The PDK used here is IHP SG13G2 with a modified .lib file: the timing, capacitance and power values were changed, while the .lef, .gds and wire RC files are unchanged. All results below are for the modified .lib, and differ from what the original PDK gives.

==> src/rtl/control_fsm_pkg.sv <==
// -----------------------------------------------------------------------------
// cu_pkg: shared types and constants for the control_fsm sequencer.
//   - state_t   : sequencer state encoding (also shown on CurrentState/NextState)
//   - OP_*      : instruction opcodes carried in IR[15:12]
//   - ALU_*     : ALU function select codes driven on ALU_s0
// -----------------------------------------------------------------------------
package cu_pkg;

  typedef enum logic [3:0] {
    ST_INIT   = 4'd0,
    ST_FETCH  = 4'd1,
    ST_DECODE = 4'd2,
    ST_NOOP   = 4'd3,
    ST_LOAD_A = 4'd4,
    ST_LOAD_B = 4'd5,
    ST_STORE  = 4'd6,
    ST_ADD    = 4'd7,
    ST_SUB    = 4'd8,
    ST_HALT   = 4'd9
  } state_t;

  localparam logic [3:0] OP_NOOP  = 4'h0;
  localparam logic [3:0] OP_STORE = 4'h1;
  localparam logic [3:0] OP_LOAD  = 4'h2;
  localparam logic [3:0] OP_ADD   = 4'h3;
  localparam logic [3:0] OP_SUB   = 4'h4;
  localparam logic [3:0] OP_HALT  = 4'h5;

  localparam logic [2:0] ALU_PASS = 3'd0;
  localparam logic [2:0] ALU_ADD  = 3'd1;
  localparam logic [2:0] ALU_SUB  = 3'd2;

endpackage

==> src/rtl/control_fsm_if.sv <==
// -----------------------------------------------------------------------------
// control_fsm_if: bundle between the control unit and the datapath.
//   IR            : latched instruction from the IR register (datapath -> CU)
//   PC_clr/PC_up  : program counter clear / increment
//   IM_rd, IR_ld  : instruction memory read, IR load enable
//   D_addr, D_wr  : data memory address / write enable
//   RF_*          : register file write/read ports and write-data mux select
//   ALU_s0        : ALU function select
//   Halted        : processor halted flag
//   CurrentState / NextState : debug view of the sequencer
// Modports: master = control unit, slave = datapath side.
// -----------------------------------------------------------------------------
interface control_fsm_if #(
  parameter int DADDR_W = 8,
  parameter int RADDR_W = 4,
  parameter int ALUS_W  = 3
);

  logic [15:0]        IR;
  logic               PC_clr;
  logic               PC_up;
  logic               IM_rd;
  logic               IR_ld;
  logic [DADDR_W-1:0] D_addr;
  logic               D_wr;
  logic               RF_s;
  logic [RADDR_W-1:0] RF_W_addr;
  logic               RF_W_en;
  logic [RADDR_W-1:0] RF_Ra_addr;
  logic               RF_Ra_rd;
  logic [RADDR_W-1:0] RF_Rb_addr;
  logic               RF_Rb_rd;
  logic [ALUS_W-1:0]  ALU_s0;
  logic               Halted;
  logic [3:0]         CurrentState;
  logic [3:0]         NextState;

  modport master (
    input  IR,
    output PC_clr, PC_up, IM_rd, IR_ld, D_addr, D_wr, RF_s,
           RF_W_addr, RF_W_en, RF_Ra_addr, RF_Ra_rd, RF_Rb_addr, RF_Rb_rd,
           ALU_s0, Halted, CurrentState, NextState
  );

  modport slave (
    output IR,
    input  PC_clr, PC_up, IM_rd, IR_ld, D_addr, D_wr, RF_s,
           RF_W_addr, RF_W_en, RF_Ra_addr, RF_Ra_rd, RF_Rb_addr, RF_Rb_rd,
           ALU_s0, Halted, CurrentState, NextState
  );

endinterface

==> src/rtl/control_fsm_inst_decode.sv <==
// -----------------------------------------------------------------------------
// inst_decode: purely combinational split of the latched instruction.
//   ir        : 16-bit instruction word
//   opcode    : IR[15:12]
//   st_src    : STORE source register      IR[11:8]
//   st_addr   : STORE data address         IR[7:0]
//   ld_addr   : LOAD data address          IR[11:4]
//   ld_dest   : LOAD destination register  IR[3:0]
//   ra/rb/rd  : ADD/SUB operand A, operand B, destination
// -----------------------------------------------------------------------------
module inst_decode (
  input  logic [15:0] ir,
  output logic [3:0]  opcode,
  output logic [3:0]  st_src,
  output logic [7:0]  st_addr,
  output logic [7:0]  ld_addr,
  output logic [3:0]  ld_dest,
  output logic [3:0]  ra,
  output logic [3:0]  rb,
  output logic [3:0]  rd
);

  assign opcode  = ir[15:12];
  assign st_src  = ir[11:8];
  assign st_addr = ir[7:0];
  assign ld_addr = ir[11:4];
  assign ld_dest = ir[3:0];
  assign ra      = ir[11:8];
  assign rb      = ir[7:4];
  assign rd      = ir[3:0];

endmodule

==> src/rtl/control_fsm.sv <==
// -----------------------------------------------------------------------------
// control_fsm: fetch/decode/execute sequencer for the 16-bit processor.
//   Clk   : rising-edge clock
//   Reset : asynchronous active-high reset, forces INIT
//   bus   : control_fsm_if master modport (IR in, all control strobes out)
// Control outputs are registered: at each edge the value for the state being
// entered is computed from next_state and the IR fields, so they are glitch
// free and equal to a Moore decode of the current state. IR only changes at
// the edge leaving FETCH, and DECODE drives nothing, so every execute state
// sees the same IR that was used to compute its registered outputs.
// -----------------------------------------------------------------------------
module control_fsm
  import cu_pkg::*;
#(
  parameter int DADDR_W = 8,
  parameter int RADDR_W = 4,
  parameter int ALUS_W  = 3
) (
  input  logic           Clk,
  input  logic           Reset,
  control_fsm_if.master  bus
);

  logic [3:0] opcode;
  logic [3:0] st_src;
  logic [7:0] st_addr;
  logic [7:0] ld_addr;
  logic [3:0] ld_dest;
  logic [3:0] ra;
  logic [3:0] rb;
  logic [3:0] rd;

  inst_decode u_dec (
    .ir      (bus.IR),
    .opcode  (opcode),
    .st_src  (st_src),
    .st_addr (st_addr),
    .ld_addr (ld_addr),
    .ld_dest (ld_dest),
    .ra      (ra),
    .rb      (rb),
    .rd      (rd)
  );

  state_t             state_reg, state_next;
  logic               pc_clr_reg, pc_clr_next;
  logic               pc_up_reg, pc_up_next;
  logic               im_rd_reg, im_rd_next;
  logic               ir_ld_reg, ir_ld_next;
  logic [DADDR_W-1:0] d_addr_reg, d_addr_next;
  logic               d_wr_reg, d_wr_next;
  logic               rf_s_reg, rf_s_next;
  logic [RADDR_W-1:0] w_addr_reg, w_addr_next;
  logic               w_en_reg, w_en_next;
  logic [RADDR_W-1:0] ra_addr_reg, ra_addr_next;
  logic               ra_rd_reg, ra_rd_next;
  logic [RADDR_W-1:0] rb_addr_reg, rb_addr_next;
  logic               rb_rd_reg, rb_rd_next;
  logic [ALUS_W-1:0]  alu_reg, alu_next;
  logic               halted_reg, halted_next;

  // Next-state logic; unknown encodings fall back to INIT.
  always_comb begin
    state_next = ST_INIT;
    case (state_reg)
      ST_INIT:   state_next = ST_FETCH;
      ST_FETCH:  state_next = ST_DECODE;
      ST_DECODE: begin
        case (opcode)
          OP_STORE: state_next = ST_STORE;
          OP_LOAD:  state_next = ST_LOAD_A;
          OP_ADD:   state_next = ST_ADD;
          OP_SUB:   state_next = ST_SUB;
          OP_HALT:  state_next = ST_HALT;
          default:  state_next = ST_NOOP;
        endcase
      end
      ST_NOOP:   state_next = ST_FETCH;
      ST_LOAD_A: state_next = ST_LOAD_B;
      ST_LOAD_B: state_next = ST_FETCH;
      ST_STORE:  state_next = ST_FETCH;
      ST_ADD:    state_next = ST_FETCH;
      ST_SUB:    state_next = ST_FETCH;
      ST_HALT:   state_next = ST_HALT;
      default:   state_next = ST_INIT;
    endcase
  end

  // Output values for the state about to be entered.
  always_comb begin
    pc_clr_next  = 1'b0;
    pc_up_next   = 1'b0;
    im_rd_next   = 1'b0;
    ir_ld_next   = 1'b0;
    d_addr_next  = '0;
    d_wr_next    = 1'b0;
    rf_s_next    = 1'b0;
    w_addr_next  = '0;
    w_en_next    = 1'b0;
    ra_addr_next = '0;
    ra_rd_next   = 1'b0;
    rb_addr_next = '0;
    rb_rd_next   = 1'b0;
    alu_next     = ALUS_W'(ALU_PASS);
    halted_next  = 1'b0;
    case (state_next)
      ST_INIT:  pc_clr_next = 1'b1;
      ST_FETCH: begin
        im_rd_next = 1'b1;
        pc_up_next = 1'b1;
        ir_ld_next = 1'b1;
      end
      ST_LOAD_A: d_addr_next = DADDR_W'(ld_addr);
      ST_LOAD_B: begin
        d_addr_next = DADDR_W'(ld_addr);
        rf_s_next   = 1'b1;
        w_addr_next = RADDR_W'(ld_dest);
        w_en_next   = 1'b1;
      end
      ST_STORE: begin
        ra_addr_next = RADDR_W'(st_src);
        ra_rd_next   = 1'b1;
        d_addr_next  = DADDR_W'(st_addr);
        d_wr_next    = 1'b1;
      end
      ST_ADD, ST_SUB: begin
        ra_addr_next = RADDR_W'(ra);
        ra_rd_next   = 1'b1;
        rb_addr_next = RADDR_W'(rb);
        rb_rd_next   = 1'b1;
        alu_next     = (state_next == ST_ADD) ? ALUS_W'(ALU_ADD) : ALUS_W'(ALU_SUB);
        w_addr_next  = RADDR_W'(rd);
        w_en_next    = 1'b1;
      end
      ST_HALT: halted_next = 1'b1;
      default: ;
    endcase
  end

  // Asynchronous reset lands directly in INIT with only PC_clr active, so any
  // in-flight write strobe drops without waiting for a clock edge.
  always_ff @(posedge Clk or posedge Reset) begin
    if (Reset) begin
      state_reg   <= ST_INIT;
      pc_clr_reg  <= 1'b1;
      pc_up_reg   <= 1'b0;
      im_rd_reg   <= 1'b0;
      ir_ld_reg   <= 1'b0;
      d_addr_reg  <= '0;
      d_wr_reg    <= 1'b0;
      rf_s_reg    <= 1'b0;
      w_addr_reg  <= '0;
      w_en_reg    <= 1'b0;
      ra_addr_reg <= '0;
      ra_rd_reg   <= 1'b0;
      rb_addr_reg <= '0;
      rb_rd_reg   <= 1'b0;
      alu_reg     <= '0;
      halted_reg  <= 1'b0;
    end else begin
      state_reg   <= state_next;
      pc_clr_reg  <= pc_clr_next;
      pc_up_reg   <= pc_up_next;
      im_rd_reg   <= im_rd_next;
      ir_ld_reg   <= ir_ld_next;
      d_addr_reg  <= d_addr_next;
      d_wr_reg    <= d_wr_next;
      rf_s_reg    <= rf_s_next;
      w_addr_reg  <= w_addr_next;
      w_en_reg    <= w_en_next;
      ra_addr_reg <= ra_addr_next;
      ra_rd_reg   <= ra_rd_next;
      rb_addr_reg <= rb_addr_next;
      rb_rd_reg   <= rb_rd_next;
      alu_reg     <= alu_next;
      halted_reg  <= halted_next;
    end
  end

  assign bus.PC_clr       = pc_clr_reg;
  assign bus.PC_up        = pc_up_reg;
  assign bus.IM_rd        = im_rd_reg;
  assign bus.IR_ld        = ir_ld_reg;
  assign bus.D_addr       = d_addr_reg;
  assign bus.D_wr         = d_wr_reg;
  assign bus.RF_s         = rf_s_reg;
  assign bus.RF_W_addr    = w_addr_reg;
  assign bus.RF_W_en      = w_en_reg;
  assign bus.RF_Ra_addr   = ra_addr_reg;
  assign bus.RF_Ra_rd     = ra_rd_reg;
  assign bus.RF_Rb_addr   = rb_addr_reg;
  assign bus.RF_Rb_rd     = rb_rd_reg;
  assign bus.ALU_s0       = alu_reg;
  assign bus.Halted       = halted_reg;
  assign bus.CurrentState = state_reg;
  assign bus.NextState    = state_next;

endmodule

==> src/flat_wrapper.sv <==
// flat-port wrapper written by rule: the top's interface ports become plain ports
module control_fsm_flat import cu_pkg::*;
#(
  parameter int DADDR_W = 8,
  parameter int RADDR_W = 4,
  parameter int ALUS_W  = 3
)
  (Clk, Reset, bus_IR, bus_PC_clr, bus_PC_up, bus_IM_rd, bus_IR_ld, bus_D_addr, bus_D_wr, bus_RF_s, bus_RF_W_addr, bus_RF_W_en, bus_RF_Ra_addr, bus_RF_Ra_rd, bus_RF_Rb_addr, bus_RF_Rb_rd, bus_ALU_s0, bus_Halted, bus_CurrentState, bus_NextState);
  control_fsm_if #(.DADDR_W(DADDR_W), .RADDR_W(RADDR_W), .ALUS_W(ALUS_W)) bus_i ();
  input  logic Clk;
  input  logic Reset;
  input wire logic [$bits(bus_i.IR)-1:0] bus_IR;
  output wire logic [$bits(bus_i.PC_clr)-1:0] bus_PC_clr;
  output wire logic [$bits(bus_i.PC_up)-1:0] bus_PC_up;
  output wire logic [$bits(bus_i.IM_rd)-1:0] bus_IM_rd;
  output wire logic [$bits(bus_i.IR_ld)-1:0] bus_IR_ld;
  output wire logic [$bits(bus_i.D_addr)-1:0] bus_D_addr;
  output wire logic [$bits(bus_i.D_wr)-1:0] bus_D_wr;
  output wire logic [$bits(bus_i.RF_s)-1:0] bus_RF_s;
  output wire logic [$bits(bus_i.RF_W_addr)-1:0] bus_RF_W_addr;
  output wire logic [$bits(bus_i.RF_W_en)-1:0] bus_RF_W_en;
  output wire logic [$bits(bus_i.RF_Ra_addr)-1:0] bus_RF_Ra_addr;
  output wire logic [$bits(bus_i.RF_Ra_rd)-1:0] bus_RF_Ra_rd;
  output wire logic [$bits(bus_i.RF_Rb_addr)-1:0] bus_RF_Rb_addr;
  output wire logic [$bits(bus_i.RF_Rb_rd)-1:0] bus_RF_Rb_rd;
  output wire logic [$bits(bus_i.ALU_s0)-1:0] bus_ALU_s0;
  output wire logic [$bits(bus_i.Halted)-1:0] bus_Halted;
  output wire logic [$bits(bus_i.CurrentState)-1:0] bus_CurrentState;
  output wire logic [$bits(bus_i.NextState)-1:0] bus_NextState;
  assign bus_i.IR = bus_IR;
  assign bus_PC_clr = bus_i.PC_clr;
  assign bus_PC_up = bus_i.PC_up;
  assign bus_IM_rd = bus_i.IM_rd;
  assign bus_IR_ld = bus_i.IR_ld;
  assign bus_D_addr = bus_i.D_addr;
  assign bus_D_wr = bus_i.D_wr;
  assign bus_RF_s = bus_i.RF_s;
  assign bus_RF_W_addr = bus_i.RF_W_addr;
  assign bus_RF_W_en = bus_i.RF_W_en;
  assign bus_RF_Ra_addr = bus_i.RF_Ra_addr;
  assign bus_RF_Ra_rd = bus_i.RF_Ra_rd;
  assign bus_RF_Rb_addr = bus_i.RF_Rb_addr;
  assign bus_RF_Rb_rd = bus_i.RF_Rb_rd;
  assign bus_ALU_s0 = bus_i.ALU_s0;
  assign bus_Halted = bus_i.Halted;
  assign bus_CurrentState = bus_i.CurrentState;
  assign bus_NextState = bus_i.NextState;
  control_fsm #(.DADDR_W(DADDR_W), .RADDR_W(RADDR_W), .ALUS_W(ALUS_W)) u_core (.Clk(Clk), .Reset(Reset), .bus(bus_i));
endmodule
==> config.mk <==
export PLATFORM = ihp-sg13g2
export DESIGN_NAME = control_fsm_flat
export DESIGN_NICKNAME = d
export VERILOG_FILES = /design/src/rtl/control_fsm_pkg.sv /design/src/rtl/control_fsm_if.sv /design/src/rtl/control_fsm_inst_decode.sv /design/src/rtl/control_fsm.sv /design/src/flat_wrapper.sv
export SDC_FILE = /design/constraint.sdc
export NUM_CORES = 1
export LEC_CHECK = 0
export BUFFER_PORTS_ARGS = -buffer_cell sg13g2_buf_2
export CAP_MARGIN = 30
export CORE_MARGIN = 30
export CORE_UTILIZATION = 45
export CTS_BUF_LIST = sg13g2_buf_4 sg13g2_buf_8
export DETAILED_ROUTE_END_ITERATION = 12
export LIB_FILES = /design/modified/sg13g2_stdcell_typ_1p20V_25C.lib
export PLACE_DENSITY = 0.86
export SLEW_MARGIN = 20
export SYNTH_ARGS = -nofsm -noshare
export SYNTH_HDL_FRONTEND = slang
export SYNTH_SLANG_ARGS = --single-unit
export TNS_END_PERCENT = 20
==> constraint.sdc <==
create_clock -name Clk -period 2 [get_ports Clk]
set_clock_uncertainty 0.15 [all_clocks]
set_input_delay 0.1 -clock Clk [delete_from_list [all_inputs] [get_ports Clk]]
set_output_delay 0.1 -clock Clk [all_outputs]
set_load 0.05 [all_outputs]
==> ihp-sg13g2_excerpts/config.mk <==
# Excerpt of ihp-sg13g2/config.mk
# The design's config.mk overrides what is set with ?=.
export DONT_USE_CELLS += \
sg13g2_lgcp_1 \
sg13g2_sighold \
sg13g2_slgcp_1 \
sg13g2_dfrbp_2
export CORE_MARGIN ?= 17.5
export PLACE_DENSITY ?= 0.65
export MIN_ROUTING_LAYER    ?= Metal2
export MAX_ROUTING_LAYER    ?= Metal5
==> ihp-sg13g2_excerpts/tech.lef <==
# Excerpt of ihp-sg13g2/lef/sg13g2_tech.lef
LAYER Metal1
  TYPE ROUTING ;
  DIRECTION HORIZONTAL ;
  PITCH 0.42 ;
  WIDTH 0.16 ;
END Metal1
LAYER Metal2
  TYPE ROUTING ;
  DIRECTION VERTICAL ;
  PITCH 0.48 ;
  WIDTH 0.20 ;
END Metal2
LAYER Metal3
  TYPE ROUTING ;
  DIRECTION HORIZONTAL ;
  PITCH 0.42 ;
  WIDTH 0.20 ;
END Metal3
LAYER Metal4
  TYPE ROUTING ;
  DIRECTION VERTICAL ;
  PITCH 0.48 ;
  WIDTH 0.20 ;
END Metal4
LAYER Metal5
  TYPE ROUTING ;
  DIRECTION HORIZONTAL ;
  PITCH 0.42 ;
  WIDTH 0.20 ;
END Metal5
# Excerpt of ihp-sg13g2/lef/sg13g2_stdcell.lef
SITE CoreSite
  CLASS CORE ;
  SIZE 0.48 BY 3.78 ;
END CoreSite
==> ihp-sg13g2_excerpts/setRC.tcl <==
# Excerpt of ihp-sg13g2/setRC.tcl
# kohm/um and pF/um, for estimates until the routed wires are extracted.
set_layer_rc -layer Metal2 -resistance 2.53519E-03 -capacitance 1.69121E-04
set_layer_rc -layer Metal3 -resistance 1.54329E-03 -capacitance 1.82832E-04
set_layer_rc -layer Metal4 -resistance 6.31424E-04 -capacitance 1.66454E-04
set_layer_rc -layer Metal5 -resistance 6.84051E-04 -capacitance 8.57431E-05
set_wire_rc -signal -resistance 2.07259E-03 -capacitance 1.73072E-04
set_wire_rc -clock -resistance 2.48603E-03 -capacitance 1.44812E-04
==> ihp-sg13g2_excerpts/modified/cells.lib <==
/* modified .lib: these are not the original PDK's values */
/* Excerpt of the modified library that the flow read. Cells: for some kinds of gate, the type with
   the most instances after synthesis of run 1. Some cells of the worst setup path after layout of
   run 1 are included. Some of that path's arcs have their delay table, with only the index points
   near the path's slews and loads. Of an arc's conditions, only those that set its delay on the
   path are kept. Further tables are examples, with their first few index points only. Everything
   else is left out. */
/* /design/modified/sg13g2_stdcell_typ_1p20V_25C.lib (modified) */
library (sg13g2_stdcell_typ_1p20V_25C) {
  delay_model : table_lookup;
  capacitive_load_unit (1,pf);
  leakage_power_unit : "1pW";
  time_unit : "1ns";
  voltage_unit : "1V";
  nom_voltage : 1.2;
  power_lut_template (POWER_7x7ds1) {
    variable_1 : input_transition_time;
    variable_2 : total_output_net_capacitance;
  }
  lu_table_template (TIMING_DELAY_7x7ds1) {
    variable_1 : input_net_transition;
    variable_2 : total_output_net_capacitance;
  }
  power_lut_template (passive_POWER_7x1ds1) {
    variable_1 : input_transition_time;
  }
  cell (sg13g2_a21oi_1) {
    area : 9.072;
    cell_leakage_power : 89.2921;
    pin (Y) {
      direction : "output";
      function : "!((A1*A2)+B1)";
      timing () {
        related_pin : "A1";
        timing_sense : negative_unate;
        timing_type : combinational;
        cell_rise (TIMING_DELAY_7x7ds1) {
          index_1 ("0.0186, 0.0966");
          index_2 ("0.001, 0.0234");
          values ( \
            "0.0436265, 0.166194", \
            "0.0675625, 0.196381" \
          );
        }
      }
    }
    pin (A1) {
      direction : "input";
      capacitance : 0.00334545;
    }
    pin (A2) {
      direction : "input";
      capacitance : 0.00338493;
    }
    pin (B1) {
      direction : "input";
      capacitance : 0.0031949;
    }
  }
  cell (sg13g2_and2_1) {
    area : 9.072;
    cell_leakage_power : 107.336;
    pin (X) {
      direction : "output";
      function : "(A*B)";
      timing () {
        related_pin : "A";
        timing_sense : positive_unate;
        timing_type : combinational;
        cell_rise (TIMING_DELAY_7x7ds1) {
          index_1 ("0.0186, 0.0966, 0.174");
          index_2 ("0.001, 0.0234, 0.039");
          values ( \
            "0.0808829, 0.1648, 0.218118", \
            "0.120154, 0.205259, 0.258484", \
            "0.145925, 0.232038, 0.285539" \
          );
        }
      }
      internal_power () {
        related_pin : "B";
        rise_power (POWER_7x7ds1) {
          index_1 ("0.0186, 0.0966, 0.174");
          index_2 ("0.001, 0.0234, 0.039");
          values ( \
            "0.00635702, 0.00668444, 0.00668635", \
            "0.00615646, 0.00644956, 0.00652793", \
            "0.00611993, 0.00636425, 0.00639253" \
          );
        }
      }
    }
    pin (A) {
      direction : "input";
      capacitance : 0.00249171;
    }
    pin (B) {
      direction : "input";
      capacitance : 0.0024854;
    }
  }
  cell (sg13g2_buf_1) {
    area : 7.2576;
    cell_leakage_power : 52.9522;
    pin (X) {
      direction : "output";
      function : "A";
    }
    pin (A) {
      direction : "input";
      capacitance : 0.00185598;
    }
  }
  cell (sg13g2_dfrbpq_1) {
    area : 48.9888;
    cell_leakage_power : 188.891;
    pin (Q) {
      direction : "output";
      function : "IQ";
      timing () {
        related_pin : "CLK";
        timing_sense : non_unate;
        timing_type : rising_edge;
        cell_rise (TIMING_DELAY_7x7ds1) {
          index_1 ("0.0186, 0.0966");
          index_2 ("0.001, 0.0234, 0.039");
          values ( \
            "0.225089, 0.319041, 0.381416", \
            "0.279192, 0.373971, 0.436513" \
          );
        }
      }
    }
    pin (CLK) {
      direction : "input";
      capacitance : 0.0025758;
      internal_power () {
        rise_power (passive_POWER_7x1ds1) {
          index_1 ("0.0186, 0.0966");
          values ( \
            "0.00839557, 0.00810198" \
          );
        }
      }
    }
    pin (D) {
      direction : "input";
      capacitance : 0.00132025;
    }
    pin (RESET_B) {
      direction : "input";
      capacitance : 0.00473059;
    }
    ff (IQ,IQN) {
      clear : "RESET_B'";
      clocked_on : "CLK";
      next_state : "D";
    }
  }
  cell (sg13g2_dlygate4sd3_1) {
    area : 16.3296;
    pin (X) {
      direction : "output";
      function : "A";
      timing () {
        related_pin : "A";
        timing_sense : positive_unate;
        timing_type : combinational;
        cell_rise (TIMING_DELAY_7x7ds1) {
          index_1 ("0.0186, 0.0966");
          index_2 ("0.001, 0.0234");
          values ( \
            "0.334699, 0.410266", \
            "0.374099, 0.449703" \
          );
        }
      }
    }
    pin (A) {
      direction : "input";
      capacitance : 0.00123143;
    }
  }
  cell (sg13g2_inv_1) {
    area : 5.4432;
    cell_leakage_power : 29.6115;
    pin (Y) {
      direction : "output";
      function : "!(A)";
      timing () {
        related_pin : "A";
        timing_sense : negative_unate;
        timing_type : combinational;
        cell_rise (TIMING_DELAY_7x7ds1) {
          index_1 ("0.0186, 0.0966");
          index_2 ("0.001, 0.0234, 0.039");
          values ( \
            "0.0220042, 0.0908397, 0.137107", \
            "0.0426217, 0.136296, 0.184406" \
          );
        }
      }
    }
    pin (A) {
      direction : "input";
      capacitance : 0.00255203;
    }
  }
  cell (sg13g2_nand2_1) {
    area : 7.2576;
    cell_leakage_power : 47.1224;
    pin (Y) {
      direction : "output";
      function : "!(A*B)";
      timing () {
        related_pin : "B";
        timing_sense : negative_unate;
        timing_type : combinational;
        cell_fall (TIMING_DELAY_7x7ds1) {
          index_1 ("0.174, 0.3294");
          index_2 ("0.001, 0.0234");
          values ( \
            "0.0599167, 0.159051", \
            "0.0747898, 0.200545" \
          );
        }
      }
    }
    pin (A) {
      direction : "input";
      capacitance : 0.00245304;
    }
    pin (B) {
      direction : "input";
      capacitance : 0.0025314;
    }
  }
  cell (sg13g2_nand4_1) {
    area : 10.8864;
    pin (Y) {
      direction : "output";
      function : "!(A*B*C*D)";
      timing () {
        related_pin : "C";
        timing_sense : negative_unate;
        timing_type : combinational;
        cell_fall (TIMING_DELAY_7x7ds1) {
          index_1 ("0.0966, 0.174");
          index_2 ("0.001, 0.0234");
          values ( \
            "0.0849204, 0.232553", \
            "0.099438, 0.253668" \
          );
        }
      }
    }
    pin (A) {
      direction : "input";
      capacitance : 0.00244038;
    }
    pin (B) {
      direction : "input";
      capacitance : 0.00255879;
    }
    pin (C) {
      direction : "input";
      capacitance : 0.00257471;
    }
    pin (D) {
      direction : "input";
      capacitance : 0.00254944;
    }
  }
  cell (sg13g2_nor2_1) {
    area : 7.2576;
    cell_leakage_power : 43.1202;
    pin (Y) {
      direction : "output";
      function : "!(A+B)";
    }
    pin (A) {
      direction : "input";
      capacitance : 0.00276702;
    }
    pin (B) {
      direction : "input";
      capacitance : 0.00265634;
    }
  }
  cell (sg13g2_nor2b_2) {
    area : 12.7008;
    pin (Y) {
      direction : "output";
      function : "!(A+!B_N)";
      timing () {
        related_pin : "B_N";
        timing_sense : positive_unate;
        timing_type : combinational;
        cell_rise (TIMING_DELAY_7x7ds1) {
          index_1 ("0.174, 0.3294, 0.6408");
          index_2 ("0.001, 0.0468, 0.078");
          values ( \
            "0.148922, 0.292074, 0.386625", \
            "0.187841, 0.332673, 0.427263", \
            "0.241692, 0.39125, 0.485858" \
          );
        }
      }
    }
    pin (A) {
      direction : "input";
      capacitance : 0.0051612;
    }
    pin (B_N) {
      direction : "input";
      capacitance : 0.00243923;
    }
  }
  cell (sg13g2_o21ai_1) {
    area : 9.072;
    cell_leakage_power : 60.7872;
    pin (Y) {
      direction : "output";
      function : "!((A1+A2)*B1)";
      timing () {
        related_pin : "A1";
        timing_sense : negative_unate;
        timing_type : combinational;
        cell_rise (TIMING_DELAY_7x7ds1) {
          index_1 ("0.0966, 0.174");
          index_2 ("0.0234, 0.039, 0.0648");
          values ( \
            "0.227868, 0.323668, 0.481451", \
            "0.252551, 0.348701, 0.506671" \
          );
        }
      }
      timing () {
        related_pin : "B1";
        timing_sense : negative_unate;
        timing_type : combinational;
        when : "(!A1 * A2)";
        cell_rise (TIMING_DELAY_7x7ds1) {
          index_1 ("0.0186, 0.0966");
          index_2 ("0.001, 0.0234, 0.039");
          values ( \
            "0.0233281, 0.0924381, 0.138974", \
            "0.0444929, 0.131058, 0.178606" \
          );
        }
      }
      internal_power () {
        related_pin : "B1";
        rise_power (POWER_7x7ds1) {
          index_1 ("0.0186, 0.0966");
          index_2 ("0.001, 0.0234");
          values ( \
            "0.00176066, 0.00229458", \
            "0.00160122, 0.0020492" \
          );
        }
      }
    }
    pin (A1) {
      direction : "input";
      capacitance : 0.00380985;
    }
    pin (A2) {
      direction : "input";
      capacitance : 0.00377488;
    }
    pin (B1) {
      direction : "input";
      capacitance : 0.00362688;
    }
  }
  cell (sg13g2_or2_1) {
    area : 9.072;
    cell_leakage_power : 60.8944;
    pin (X) {
      direction : "output";
      function : "(A+B)";
      timing () {
        related_pin : "A";
        timing_sense : positive_unate;
        timing_type : combinational;
        cell_rise (TIMING_DELAY_7x7ds1) {
          index_1 ("0.0186, 0.0966, 0.174");
          index_2 ("0.001, 0.0234, 0.039");
          values ( \
            "0.054112, 0.117447, 0.159143", \
            "0.0897892, 0.153627, 0.195373", \
            "0.112797, 0.177469, 0.219177" \
          );
        }
      }
    }
    pin (A) {
      direction : "input";
      capacitance : 0.00244406;
    }
    pin (B) {
      direction : "input";
      capacitance : 0.00227415;
    }
  }
  cell (sg13g2_tielo) {
    area : 7.2576;
    cell_leakage_power : 39.3366;
    pin (L_LO) {
      direction : "output";
      function : "0";
    }
  }
}
Results with the modified .lib:
* Word-level counts from Yosys, hierarchy flattened
Index checks and enable logic that the tools add are counted.
Storage, ports and cells: register bits 35, bits of input ports 18, output and inout bits 41, logic and storage cells 58
Cells by class: equality and inequality tests 21, muxes and demuxes 16, reductions and logical operators 7
Operators with widths (number):
- equality test 4 x 3 -> 1 bit (second input constant) | 10
- one-hot mux 4 bit (5 select lines) | 2
- equality test 4 x 2 -> 1 bit (second input constant) | 4
- equality test 4 bit (second input constant) | 4
- one-hot mux 8 bit (2 select lines) | 1
- equality test 4 x 1 -> 1 bit (second input constant) | 3
- 2-to-1 mux 4 bit | 3
- logical NOT 4 bit | 2
- 2-to-1 mux 1 bit | 8
- OR reduction 3 bit | 2
- OR reduction 6 bit | 1
- OR reduction 2 bit | 2
- 2-to-1 mux 3 bit | 1
- 2-to-1 mux 2 bit | 1

* Longest topological paths before layout
Gate-level depths: netlist of run 1.
depth in word-level cells 6, gate-level depth with buffers 7

* Cells and area by module
Synthesis of run 1 repeated with hierarchy kept, for this count alone.
Second synthesis, totals: cells, all modules 192, area total of the unflattened synthesis 3051.7 um^2
Modules (own cells, without submodules):
- control_fsm | times used 1, cells each 152, area an instance 2761.4 um^2
- inst_decode | times used 1, cells each 40, area an instance 290.3 um^2

* Least setup slack after synthesis of run 1
OpenSTA, ideal clock, no wires.
path kind register to register, start register u_core.state_reg[1] (netlist: u_core.bus.CurrentState[1]), end register u_core.state_reg[2] (netlist: u_core.bus.CurrentState[2]), arrival 1302 ps, data required time 1472 ps, slack 170 ps, stages on the path, launching flop included 4, path buffers 0, cells stage by stage dfrbpq_1 nor2b_2 nand4_1 o21ai_1
Between the ends: longest elaborated chain between the ends 3, elaborated cells on any way between the ends 12
RTL lines:
- start: declaration | RTL line control_fsm.sv:45 | state_t state_reg, state_next;
- start signal: assignment | RTL line control_fsm.sv:161 | state_reg <= state_next;
- equality test 4 x 2 -> 1 bit, or another cell as far along | RTL line control_fsm.sv:65 | case (state_reg)
- OR reduction 6 bit (no line)
- one-hot mux 4 bit (5 select lines) * | RTL line control_fsm.sv:65
- net bus_NextState[2] | RTL line flat_wrapper.sv:29 | output wire logic [$bits(bus_i.NextState)-1:0] bus_NextState;
The timed path passes the listed nets; every way through them passes the cells marked *.

* Worst setup path after layout of run 1
start register u_core.state_reg[1] (netlist: u_core.bus.CurrentState[1]), end register u_core.d_addr_reg[7] (netlist: u_core.bus.D_addr[7])
Between the ends: longest elaborated chain between the ends 6, elaborated cells on any way between the ends 17
RTL lines:
- equality test 4 x 2 -> 1 bit, or another cell as far along | RTL line control_fsm.sv:65
- OR reduction 6 bit (no line)
- one-hot mux 4 bit (5 select lines) * | RTL line control_fsm.sv:65
- equality test 4 x 3 -> 1 bit | RTL line control_fsm.sv:106 | case (state_next)
- OR reduction 2 bit (no line)
- one-hot mux 8 bit (2 select lines) * | RTL line control_fsm.sv:106
- net u_core.d_addr_next[7] | RTL line control_fsm.sv:50 | logic [DADDR_W-1:0] d_addr_reg, d_addr_next;
- end signal: assignment | RTL line control_fsm.sv:166 | d_addr_reg <= d_addr_next;
- end: declaration | RTL line control_fsm.sv:50
Marks and branches as above.

* Cells and area after synthesis of run 1, for the excerpt's cell types
Cells by type:
- dfrbpq_1 | number 34, area 1665.6 um^2
- inv_1 | number 17, area 92.5 um^2
- and2_1 | number 15, area 136.1 um^2
- o21ai_1 | number 14, area 127.0 um^2
- nand2_1 | number 11, area 79.8 um^2
- nor2_1 | number 9, area 65.3 um^2
- a21oi_1 | number 6, area 54.4 um^2
- or2_1 | number 3, area 27.2 um^2
- buf_1 | number 3, area 21.8 um^2
- nor2b_2 | number 2, area 25.4 um^2
- nand4_1 | number 1, area 10.9 um^2
- tielo | number 1, area 7.3 um^2
- other types (11) | number 18, area 194.1 um^2
- total | number 134, area 2507.4 um^2

* Cell delays on the worst setup path of the routed design of run 1
Loads are pin plus wire capacitance. Wire resistance can move a delay away from a plain table lookup.
Start of the path: path kind register to register, clock arrival at the launching flip-flop 0.1992 ns
Arc by arc:
- dfrbpq_1 | timing arc CLK -> Q, edges rise -> rise, input wire delay 0.0000 ns, slew at the input 0.0360 ns, fanout 7, load 0.0295 pF, cell delay 0.3554 ns
- nor2b_2 | timing arc B_N -> Y, edges rise -> rise, input wire delay 0.0003 ns, slew at the input 0.1800 ns, fanout 4, load 0.0190 pF, cell delay 0.2068 ns
- nand4_1 | timing arc C -> Y, edges rise -> fall, input wire delay 0.0001 ns, slew at the input 0.1120 ns, fanout 4, load 0.0157 pF, cell delay 0.1854 ns
- o21ai_1 | timing arc A1 -> Y, edges fall -> rise, input wire delay 0.0000 ns, slew at the input 0.1636 ns, fanout 8, load 0.0310 pF, cell delay 0.2957 ns
- nand2_1 | timing arc B -> Y, edges rise -> fall, input wire delay 0.0006 ns, slew at the input 0.2942 ns, fanout 1, load 0.0044 pF, cell delay 0.0893 ns
- o21ai_1 | timing arc B1 -> Y, edges fall -> rise, input wire delay 0.0000 ns, slew at the input 0.0557 ns, fanout 1, load 0.0039 pF, cell delay 0.0433 ns
- dlygate4sd3_1 | timing arc A -> X, edges rise -> rise, input wire delay 0.0000 ns, slew at the input 0.0714 ns, fanout 1, load 0.0038 pF, cell delay 0.3707 ns
At the end point: arrival 1.7470 ns, data required time 1.8835 ns, slack 0.1364 ns

Results with the modified .lib:
==> results of run 1 <==
-- what timing repair did --
item | CTS | global route
setup endpoints to repair | 0 | 2
gates resized for setup | 0 | 0
hold buffers | 15 | 0
hold endpoints to repair | 21 | 0
setup buffers | 0 | 2
-- per-layer routing --
metal / up-vias / routed length, um
Metal5: - / 0
Metal2: 516 / 3583
Metal4: 0 / 105
Metal1: 634 / -
Metal3: 33 / 2448
-- state kept, by name, summed over array words and instances (netlist names), 2 cells and up --
signal	flops
u_core.bus.RF_W_addr	4
u_core.bus.ALU_s0	2
u_core.bus.RF_Rb_addr	4
u_core.bus.RF_Ra_addr	4
u_core.bus.D_addr	8
u_core.bus.CurrentState	4
-- report_power, final --
part,internal [mW],switching [mW]
clock,0.165,0.148
combinational,0.138,0.329
sequential,0.766,0.0312
-- logic make-up after synthesis --
group                  Yosys count  synth area share (%)
DFF                             34                 66.43
buffers and inverters           21                 5.138
and+or+nand+nor                 53                 18.45
other                            1                0.2894
AOI/OAI and AO/OA               25                 9.693
-- Yosys cell counts, types with 3 or more instances --
cell type,instances,area [sq um]
or2_1,3,27.22
o21ai_1,14,127.0
a21oi_1,6,54.43
inv_1,17,92.53
nor2_1,9,65.32
nand2_1,11,79.83
dfrbpq_1,34,1666
and2_1,15,136.1
buf_1,3,21.77
nand2b_1,4,36.29
-- per-stage QoR --
| step | total power [mW] | worst slack (ns) | utilization [%] | std cells |
|---|---|---|---|---|
| 2_1_floorplan | 1.122 | 0.1704 | - | 134 |
| 3_3_place_gp | 1.249 | 0.4402 | 56.88 | 194 |
| 3_5_place_dp | 1.255 | 0.3710 | 56.88 | 194 |
| 4_1_cts | 1.579 | 0.1270 | 64.52 | 224 |
| 5_1_grt | 1.653 | 0.003985 | 64.82 | 226 |
| 6_report | 1.577 | 0.1364 | 64.82 | 226 |
-- how the worst max path moves through the flow --
stage,from,to,slack [ns],cells after the start
6_report,u_core.bus.CurrentState[1],u_core.bus.D_addr[7],0.14,6
5_1_grt,u_core.bus.CurrentState[1],u_core.bus.D_addr[7],0.004,6
4_1_cts,u_core.bus.CurrentState[0],u_core.bus.D_addr[4],0.13,6
3_5_place_dp,u_core.bus.CurrentState[0],u_core.bus.D_addr[3],0.37,6
3_3_place_gp,u_core.bus.CurrentState[0],u_core.bus.D_addr[0],0.44,6
2_1_floorplan,u_core.bus.CurrentState[1],u_core.bus.CurrentState[2],0.17,3
-- cell type report --
class | count | area, sq um | area share [%]
clock buffers | 9 | 130.6 | 3.772
multi-input cells | 78 | 705.8 | 20.38
clock inverters | 6 | 32.66 | 0.9429
tie cells | 1 | 7.258 | 0.2095
inverters | 17 | 92.53 | 2.672
flip-flops and latches | 34 | 1666 | 48.09
repair buffers | 81 | 829.2 | 23.94
-- critical path, delay by kind of cell, from the launching register on --
kind / cells / cell delay (ns)
AOI/OAI and AO/OA: 2 / 0.34
and+or+nand+nor: 3 / 0.49
DFF: 1 / 0.36
buffers and inverters: 1 / 0.37
==> results.yml, run 1 <==
yosys:
  yosys_warnings: 1
  synth-seq-cells: 34
  synth_ff_type: "dfrbpq_1"
  yosysUniqueCellTypes: 23
  synth_area_sq_um: 2508
  postSynthCellCount: 134
  avgSynthCellArea_sq_um: 18.71
  syn-num-nets: 152
  yosysSeqAreaShare_pct: 66.43
clock_network:
  clk_pin_slew_worst_paths_ns: 0.04
  ctsLongestPathBuffers: 2
  cts.htree.levels: 3
  cts_tree: "built"
  cts_root_buffer: "buf_4"
  clock-sinks: 34
  cts_made_buffers: 9
  insertion_delay_ns: 0.20
die:
  start_util_pct: 46.93
  taps: 0
  rows: 19
  fp.dieH_um: 134.6
  die-area_sq_um: 18130
  coreArea_sq_um: 5343
  die_w_um: 134.6
  io_pins: 59
worst_setup_path:
  startpoint_type: "register"
  arrival_ns: 1.75
  endpoint_kind: "register"
  slowest_delay_ns: 0.37
  crit_slowest_cell: "dlygate4sd3_1"
  worstPathMaxFanout: 8
  rr_startpoint: "u_core.bus.CurrentState[1]"
  r2r-end: "u_core.bus.D_addr[7]"
  rr_worst_depth: 6
  cp_cell_sequence: "nor2b_2 > nand4_1 > o21ai_1 > nand2_1 > o21ai_1 > dlygate4sd3_1"
  worstSetupPathType: "reg2reg"
  reg2reg_slack_ns: 0.14
  crit_top_cell: "o21ai_1"
  crit_required_ns: 1.88
sta:
  setup_viol: 0
  max_freq_mhz: 536.6
  drv_fanout: 0
  rsz0062_at_grt: "false"
  hold_violations: 0
  finalSetupTns_ns: 0
  slew_violations: 0
  fin_crit_ns: 1.864
  holdWs_ns: 0.01281
  timing.final.crit_share_pct: 93.18
  max_slew_margin_pct: 88.26
  tightestPinTransition_ns: 0.2943
global_routing:
  grtUsagemetal3_pct: 6.407
  grt.total_usage_pct: 4.569
  gr-total-overflow: 0
  antenna_found_initial: 0
  grt_max_degree: 9
  grt_use_metal2_pct: 12.58
  grt_pass1_wl_um: 8517
  top_usage_layer: "Metal2"
  gr-usage-metal4_pct: 0
  grt_pass1_vias: 1132
route:
  wl_um: 6137
  drt-initial-drc-count: 66
  vias: 1183
  drc_errors: 0
  drtPass1Iterations: 4
  routedWlPerCell_um: 27.15
  drtAntennaViolNets: 0
  vias_per_cell: 5.235
finish:
  final_nets: 240
  fill_cells: 253
  drive_gt1_share_pct: 31.86
  fin_area_sq_um: 3464
  mostFrequentLayoutCell: "buf_2"
  layout_common_cells: "buf_2, dfrbpq_1, inv_1"
  syn2layout_area_growth_pct: 38.13
  n_antenna_cell: 0
placed_design:
  io_buffers: 57
  gp_congestion: 0.5400
  dp_hpwl_um: 4699
  placed_area_sq_um: 3039
run_status:
  status: "finished clean"
min_path:
  min_path_cells: 4
  min_to: "u_core.bus.ALU_s0[1]"
  min_path_type: "in2reg"
  hp-start: "bus_IR[15]"
power:
  p_leak_nw: 87.46
  powerDensity_nw_per_um2: 455.2
  vdd_drop_max_mv: 3.744
run:
  maxCapViolCount: 0
No activity file was read; power rests on OpenSTA's default activity.
==> run 2: changes to the inputs <==
--- a/config.mk
+++ b/config.mk
@@ -12,7 +12,7 @@
 export CTS_BUF_LIST = sg13g2_buf_4 sg13g2_buf_8
 export DETAILED_ROUTE_END_ITERATION = 12
 export LIB_FILES = /design/modified/sg13g2_stdcell_typ_1p20V_25C.lib
-export PLACE_DENSITY = 0.86
+export PLACE_DENSITY = 0.89
 export SLEW_MARGIN = 20
 export SYNTH_ARGS = -nofsm -noshare
 export SYNTH_HDL_FRONTEND = slang
==> constraint.sdc (replaced) <==
create_clock -name Clk -period 1.65 [get_ports Clk]
set_clock_uncertainty 0.15 [all_clocks]
set_input_delay 0.0825 -clock Clk [delete_from_list [all_inputs] [get_ports Clk]]
set_output_delay 0.0825 -clock Clk [all_outputs]
set_load 0.05 [all_outputs]
Results with the modified .lib:
==> results.yml, run 2 (synthesis gave the netlist of run 1 again) <==
sta:
  max_freq_mhz: 657.1
  timing.final.crit_share_pct: 92.23
  holdWs_ns: 0.01570
  fin_crit_ns: 1.522
  drv_fanout: 0
  layout_setup_ws_ns: 0.1281
  max_slew_margin_pct: 87.74
  slew_violations: 0
  setup_viol: 0
  rsz0062_at_grt: "false"
  hold_violations: 0
  tightestPinTransition_ns: 0.3075
global_routing:
  gr-total-overflow: 0
  antenna_found_initial: 0
  grt_max_degree: 9
  grt_pass1_wl_um: 8820
  grt.total_usage_pct: 4.624
  grt_pass1_vias: 1210
finish:
  final_nets: 238
  register_area_sq_um: 1667
  fin_area_sq_um: 3440
  multi_input_area_sq_um: 709.4
  post-route-util_pct: 64.38
  mostFrequentLayoutCell: "buf_2"
  drive_gt1_share_pct: 32.44
  largest_reg_flops: 8
  fill_cells: 256
  final_cells: 225
  n_antenna_cell: 0
  syn2layout_area_growth_pct: 37.19
  layout_common_cells: "buf_2, dfrbpq_1, inv_1"
placed_design:
  dp.cells: 196
  gp_congestion: 0.5423
  placed_area_sq_um: 3059
  io_buffers: 57
  dp_hpwl_um: 4836
  post-place-ws_ns: 0.1493
route:
  vias_per_cell: 5.391
  drt-initial-drc-count: 62
  vias: 1213
  routedWlPerCell_um: 27.43
  drtPass1Iterations: 4
  wl_um: 6171
  drc_errors: 0
  drtAntennaViolNets: 0
worst_setup_path:
  r2r-end: "u_core.bus.RF_Rb_addr[1]"
  startpoint_type: "register"
  reg2reg_slack_ns: 0.13
  worstSetupPathType: "reg2reg"
  arrival_ns: 1.40
  cp-startpoint: "u_core.bus.CurrentState[1]"
  crit_path_end: "u_core.bus.RF_Rb_addr[1]"
  rr_startpoint: "u_core.bus.CurrentState[1]"
  worstPathMaxFanout: 7
  endpoint_kind: "register"
  rr_worst_depth: 5
  crit_required_ns: 1.53
clock_network:
  ctsLongestPathBuffers: 2
  cts_resized: 0
  cts_made_buffers: 9
  cts_root_buffer: "buf_4"
  cts.htree.levels: 3
  cts_setup_buffers: 0
  insertion_delay_ns: 0.20
  cts_tree: "built"
  clk_pin_slew_worst_paths_ns: 0.04
  clock-sinks: 34
power:
  vdd_drop_max_mv: 3.950
  powerDensity_nw_per_um2: 557.5
  p_leak_nw: 89.02
min_path:
  min_path_type: "in2reg"
die:
  taps: 0
  start_util_pct: 46.93
  die_w_um: 134.6
  io_pins: 59
  coreArea_sq_um: 5343
  die-area_sq_um: 18130
  rows: 19
  fp.dieH_um: 134.6
run:
  maxCapViolCount: 0
run_status:
  status: "finished clean"
==> run 2: cell types whose count changed in the layout (fill, tap and decap cells not counted) <==
cell | before | now
buf_1 | 8 | 9
inv_1 | 23 | 24
buf_2 | 58 | 57
dfrbpq_1 | 34 | 33
dlygate4sd3_1 | 15 | 13
dfrbpq_2 | 0 | 1
nor2_2 | 1 | 2
nor2_1 | 9 | 8
==> run 2: repair_timing <==
action | 4_1_cts | 5_1_grt
setup endpoints to repair | 0 | 0
endpoints found under the hold margin | 21 | 0
hold buffers | 13 | 0
==> run 2: worst min-delay path by stage <==
stage          slack, ns        from  cells after the start                         end
4_1_cts            0.009  bus_IR[15]                      4        u_core.bus.ALU_s0[1]
5_1_grt             0.01  bus_IR[15]                      4  u_core.bus.CurrentState[3]
2_1_floorplan       0.04   bus_IR[4]                      2        u_core.bus.D_addr[0]
3_5_place_dp        0.11  bus_IR[10]                      3        u_core.bus.D_addr[6]
6_report            0.02  bus_IR[15]                      4        u_core.bus.ALU_s0[1]
3_3_place_gp        0.11  bus_IR[10]                      3        u_core.bus.D_addr[6]
==> run 2: layout make-up <==
| cell class | count | share of cell area [%] |
|---|---|---|
| repair buffers | 79 | 23.10 |
| clock inverters | 7 | 1.108 |
| clock buffers | 9 | 3.797 |
| flip-flops and latches | 34 | 48.47 |
| multi-input cells | 78 | 20.62 |
| tie cells | 1 | 0.2110 |
| inverters | 17 | 2.690 |
==> run 2: per-layer routing <==
metal	GRT usage (%)	wire (um)
Metal5	0	0
Metal4	0	209
Metal3	6.941	2660
Metal2	12.15	3301
==> run 2: report_power, final <==
part | switching [mW] | internal, mW
Sequential | 0.0286 | 0.930
Combinational | 0.410 | 0.167
Clock | 0.182 | 0.201
Total | 0.620 | 1.30
==> run 2: critical path, cell delays in order (launching register included) <==
cell and delay [ns]:
dfrbpq_2 0.32, nor2b_2 0.17, nand4_1 0.19, or2_1 0.17, o21ai_1 0.18, and2_1 0.17
==> run 2: metrics by stage <==
step | power [mW] | TNS [ns]
final | 1.918 | 0
after global routing | 2.007 | 0
after CTS | 1.930 | 0
after detailed placement | 1.530 | 0
after global placement | 1.523 | 0
after floorplan | 1.362 | -0.07187
==> run 3: changes to the inputs <==
--- a/config.mk
+++ b/config.mk
@@ -7,12 +7,12 @@
 export LEC_CHECK = 0
 export BUFFER_PORTS_ARGS = -buffer_cell sg13g2_buf_2
 export CAP_MARGIN = 30
-export CORE_MARGIN = 30
 export CORE_UTILIZATION = 45
 export CTS_BUF_LIST = sg13g2_buf_4 sg13g2_buf_8
 export DETAILED_ROUTE_END_ITERATION = 12
+export HOLD_SLACK_MARGIN = 0.02
 export LIB_FILES = /design/modified/sg13g2_stdcell_typ_1p20V_25C.lib
-export PLACE_DENSITY = 0.89
+export PLACE_DENSITY = 0.86
 export SLEW_MARGIN = 20
 export SYNTH_ARGS = -nofsm -noshare
 export SYNTH_HDL_FRONTEND = slang
==> constraint.sdc (replaced) <==
create_clock -name Clk -period 1.85 [get_ports Clk]
set_clock_uncertainty 0.15 [all_clocks]
set_input_delay 0.0925 -clock Clk [delete_from_list [all_inputs] [get_ports Clk]]
set_output_delay 0.0925 -clock Clk [all_outputs]
set_load 0.05 [all_outputs]
Results with the modified .lib:
==> results.yml, run 3 (synthesis gave the netlist of run 1 again) <==
placed_design:
  post-place-ws_ns: 0.2259
  gp_congestion: 0.5265
  io_buffers: 57
  dp_hpwl_um: 4036
global_routing:
  gr-usage-metal4_pct: 0.4815
  grt_use_metal2_pct: 20.47
  grtUsagemetal3_pct: 8.408
  grt.total_usage_pct: 6.902
  top_usage_layer: "Metal2"
  grt_pass1_wl_um: 8856
  grt_max_degree: 9
  grt_pass1_vias: 1212
  antenna_found_initial: 0
  gr-total-overflow: 0
clock_network:
  insertion_delay_ns: 0.19
  ctsLongestPathBuffers: 2
  cts.htree.levels: 3
  clk_pin_slew_worst_paths_ns: 0.04
  cts_tree: "built"
  cts_root_buffer: "buf_4"
  clock-sinks: 34
  cts_made_buffers: 9
die:
  coreArea_sq_um: 5309
  die-area_sq_um: 12020
  die_w_um: 109.6
  rows: 19
  taps: 0
  io_pins: 59
  fp.dieH_um: 109.6
  start_util_pct: 47.23
sta:
  finalSetupTns_ns: 0
  timing.final.crit_share_pct: 91.58
  slew_violations: 0
  drv_fanout: 0
  layout_setup_ws_ns: 0.1558
  max_freq_mhz: 590.2
  setup_viol: 0
  hold_violations: 0
  fin_crit_ns: 1.694
  max_slew_margin_pct: 87.02
  rsz0062_at_grt: "false"
  tightestPinTransition_ns: 0.3256
power:
  vdd_drop_max_mv: 3.997
  powerDensity_nw_per_um2: 495.6
  totalPowerFinal_mw: 1.700
  p_leak_nw: 87.64
finish:
  syn2layout_area_growth_pct: 36.83
  largest_reg_flops: 8
  post-route-util_pct: 64.63
  mostFrequentLayoutCell: "buf_2"
  drive_gt1_share_pct: 31.84
  register_area_sq_um: 1666
  n_antenna_cell: 0
  multi_input_area_sq_um: 705.8
  fill_cells: 246
  layout_common_cells: "buf_2, dfrbpq_1, inv_1"
  final_nets: 237
worst_setup_path:
  reg2reg_slack_ns: 0.16
  crit_required_ns: 1.70
  cp_cell_sequence: "nor2b_2 > a22oi_1 > a221oi_1 > nand2_2 > buf_1 > o21ai_1"
  slowest_delay_ns: 0.34
  crit_slowest_cell: "dfrbpq_1"
  worstSetupPathType: "reg2reg"
  endpoint_kind: "register"
  arrival_ns: 1.55
  rr_worst_depth: 6
  worstPathMaxFanout: 6
  startpoint_type: "register"
min_path:
  min_path_cells: 3
  min_path_type: "in2reg"
run_status:
  status: "finished clean"
route:
  drt-initial-drc-count: 101
  drtAntennaViolNets: 0
  drtPass1Iterations: 4
  routedWlPerCell_um: 25.22
  wl_um: 5625
  drc_errors: 0
  vias_per_cell: 5.525
  vias: 1232
run:
  maxCapViolCount: 0
run 3: final timing paths:
check,startpoint,endpoint
setup / recovery,u_core.bus.CurrentState[0],u_core.bus.D_addr[0]
hold / removal,bus_IR[13],u_core.bus.CurrentState[2]
setup reg to reg,u_core.bus.CurrentState[0],u_core.bus.D_addr[0]
hold reg to reg,u_core.bus.CurrentState[3],u_core.bus.PC_clr
max in group asynchronous,Reset,u_core.bus.RF_W_addr[3]
min in group asynchronous,Reset,u_core.bus.RF_Ra_rd
run 3: critical path: cells and delay by family (launching register included):
kind            cells  cell delay, ns
simple gates        2            0.35
compound gates      3            0.52
buf+inv             1            0.14
flops               1            0.34
run 3: layout make-up:
cell class,count,area share (%)
inverters,17,2.697
repair buffers,78,23.22
multi-input cells,78,20.57
clock inverters,6,0.9519
flip-flops and latches,34,48.55
tie cells,1,0.2115
clock buffers,9,3.808
run 3: layer usage:
metal,part of all wire [%],vias up,wire length [um]
Metal5,0.20,-,11
Metal1,-,628,-
Metal4,5.0,2,281
Metal3,37,47,2096
Metal2,58,555,3236
run 3: timing repair:
action | CTS | global route
setup buffers | 0 | 0
hold buffers | 14 | 0
endpoints found under the hold margin | 21 | 0
gates resized for setup | 0 | 0
run 3: report_power, final:
group	switching [mW]	total [mW]	internal, mW
logic	0.355	0.501	0.146
registers	0.0330	0.861	0.828
clock network	0.161	0.339	0.178
total	0.548	1.70	1.15
run 3: per-stage QoR:
step                area [sq um]  hold WS, ns  cells
floorplan                   2508      0.04570    134
global placement            3039       0.1215    194
detailed placement          3039       0.1176    194
CTS                         3431      0.03374    223
global route                3431      0.04771    223
finish                      3431      0.05005    223
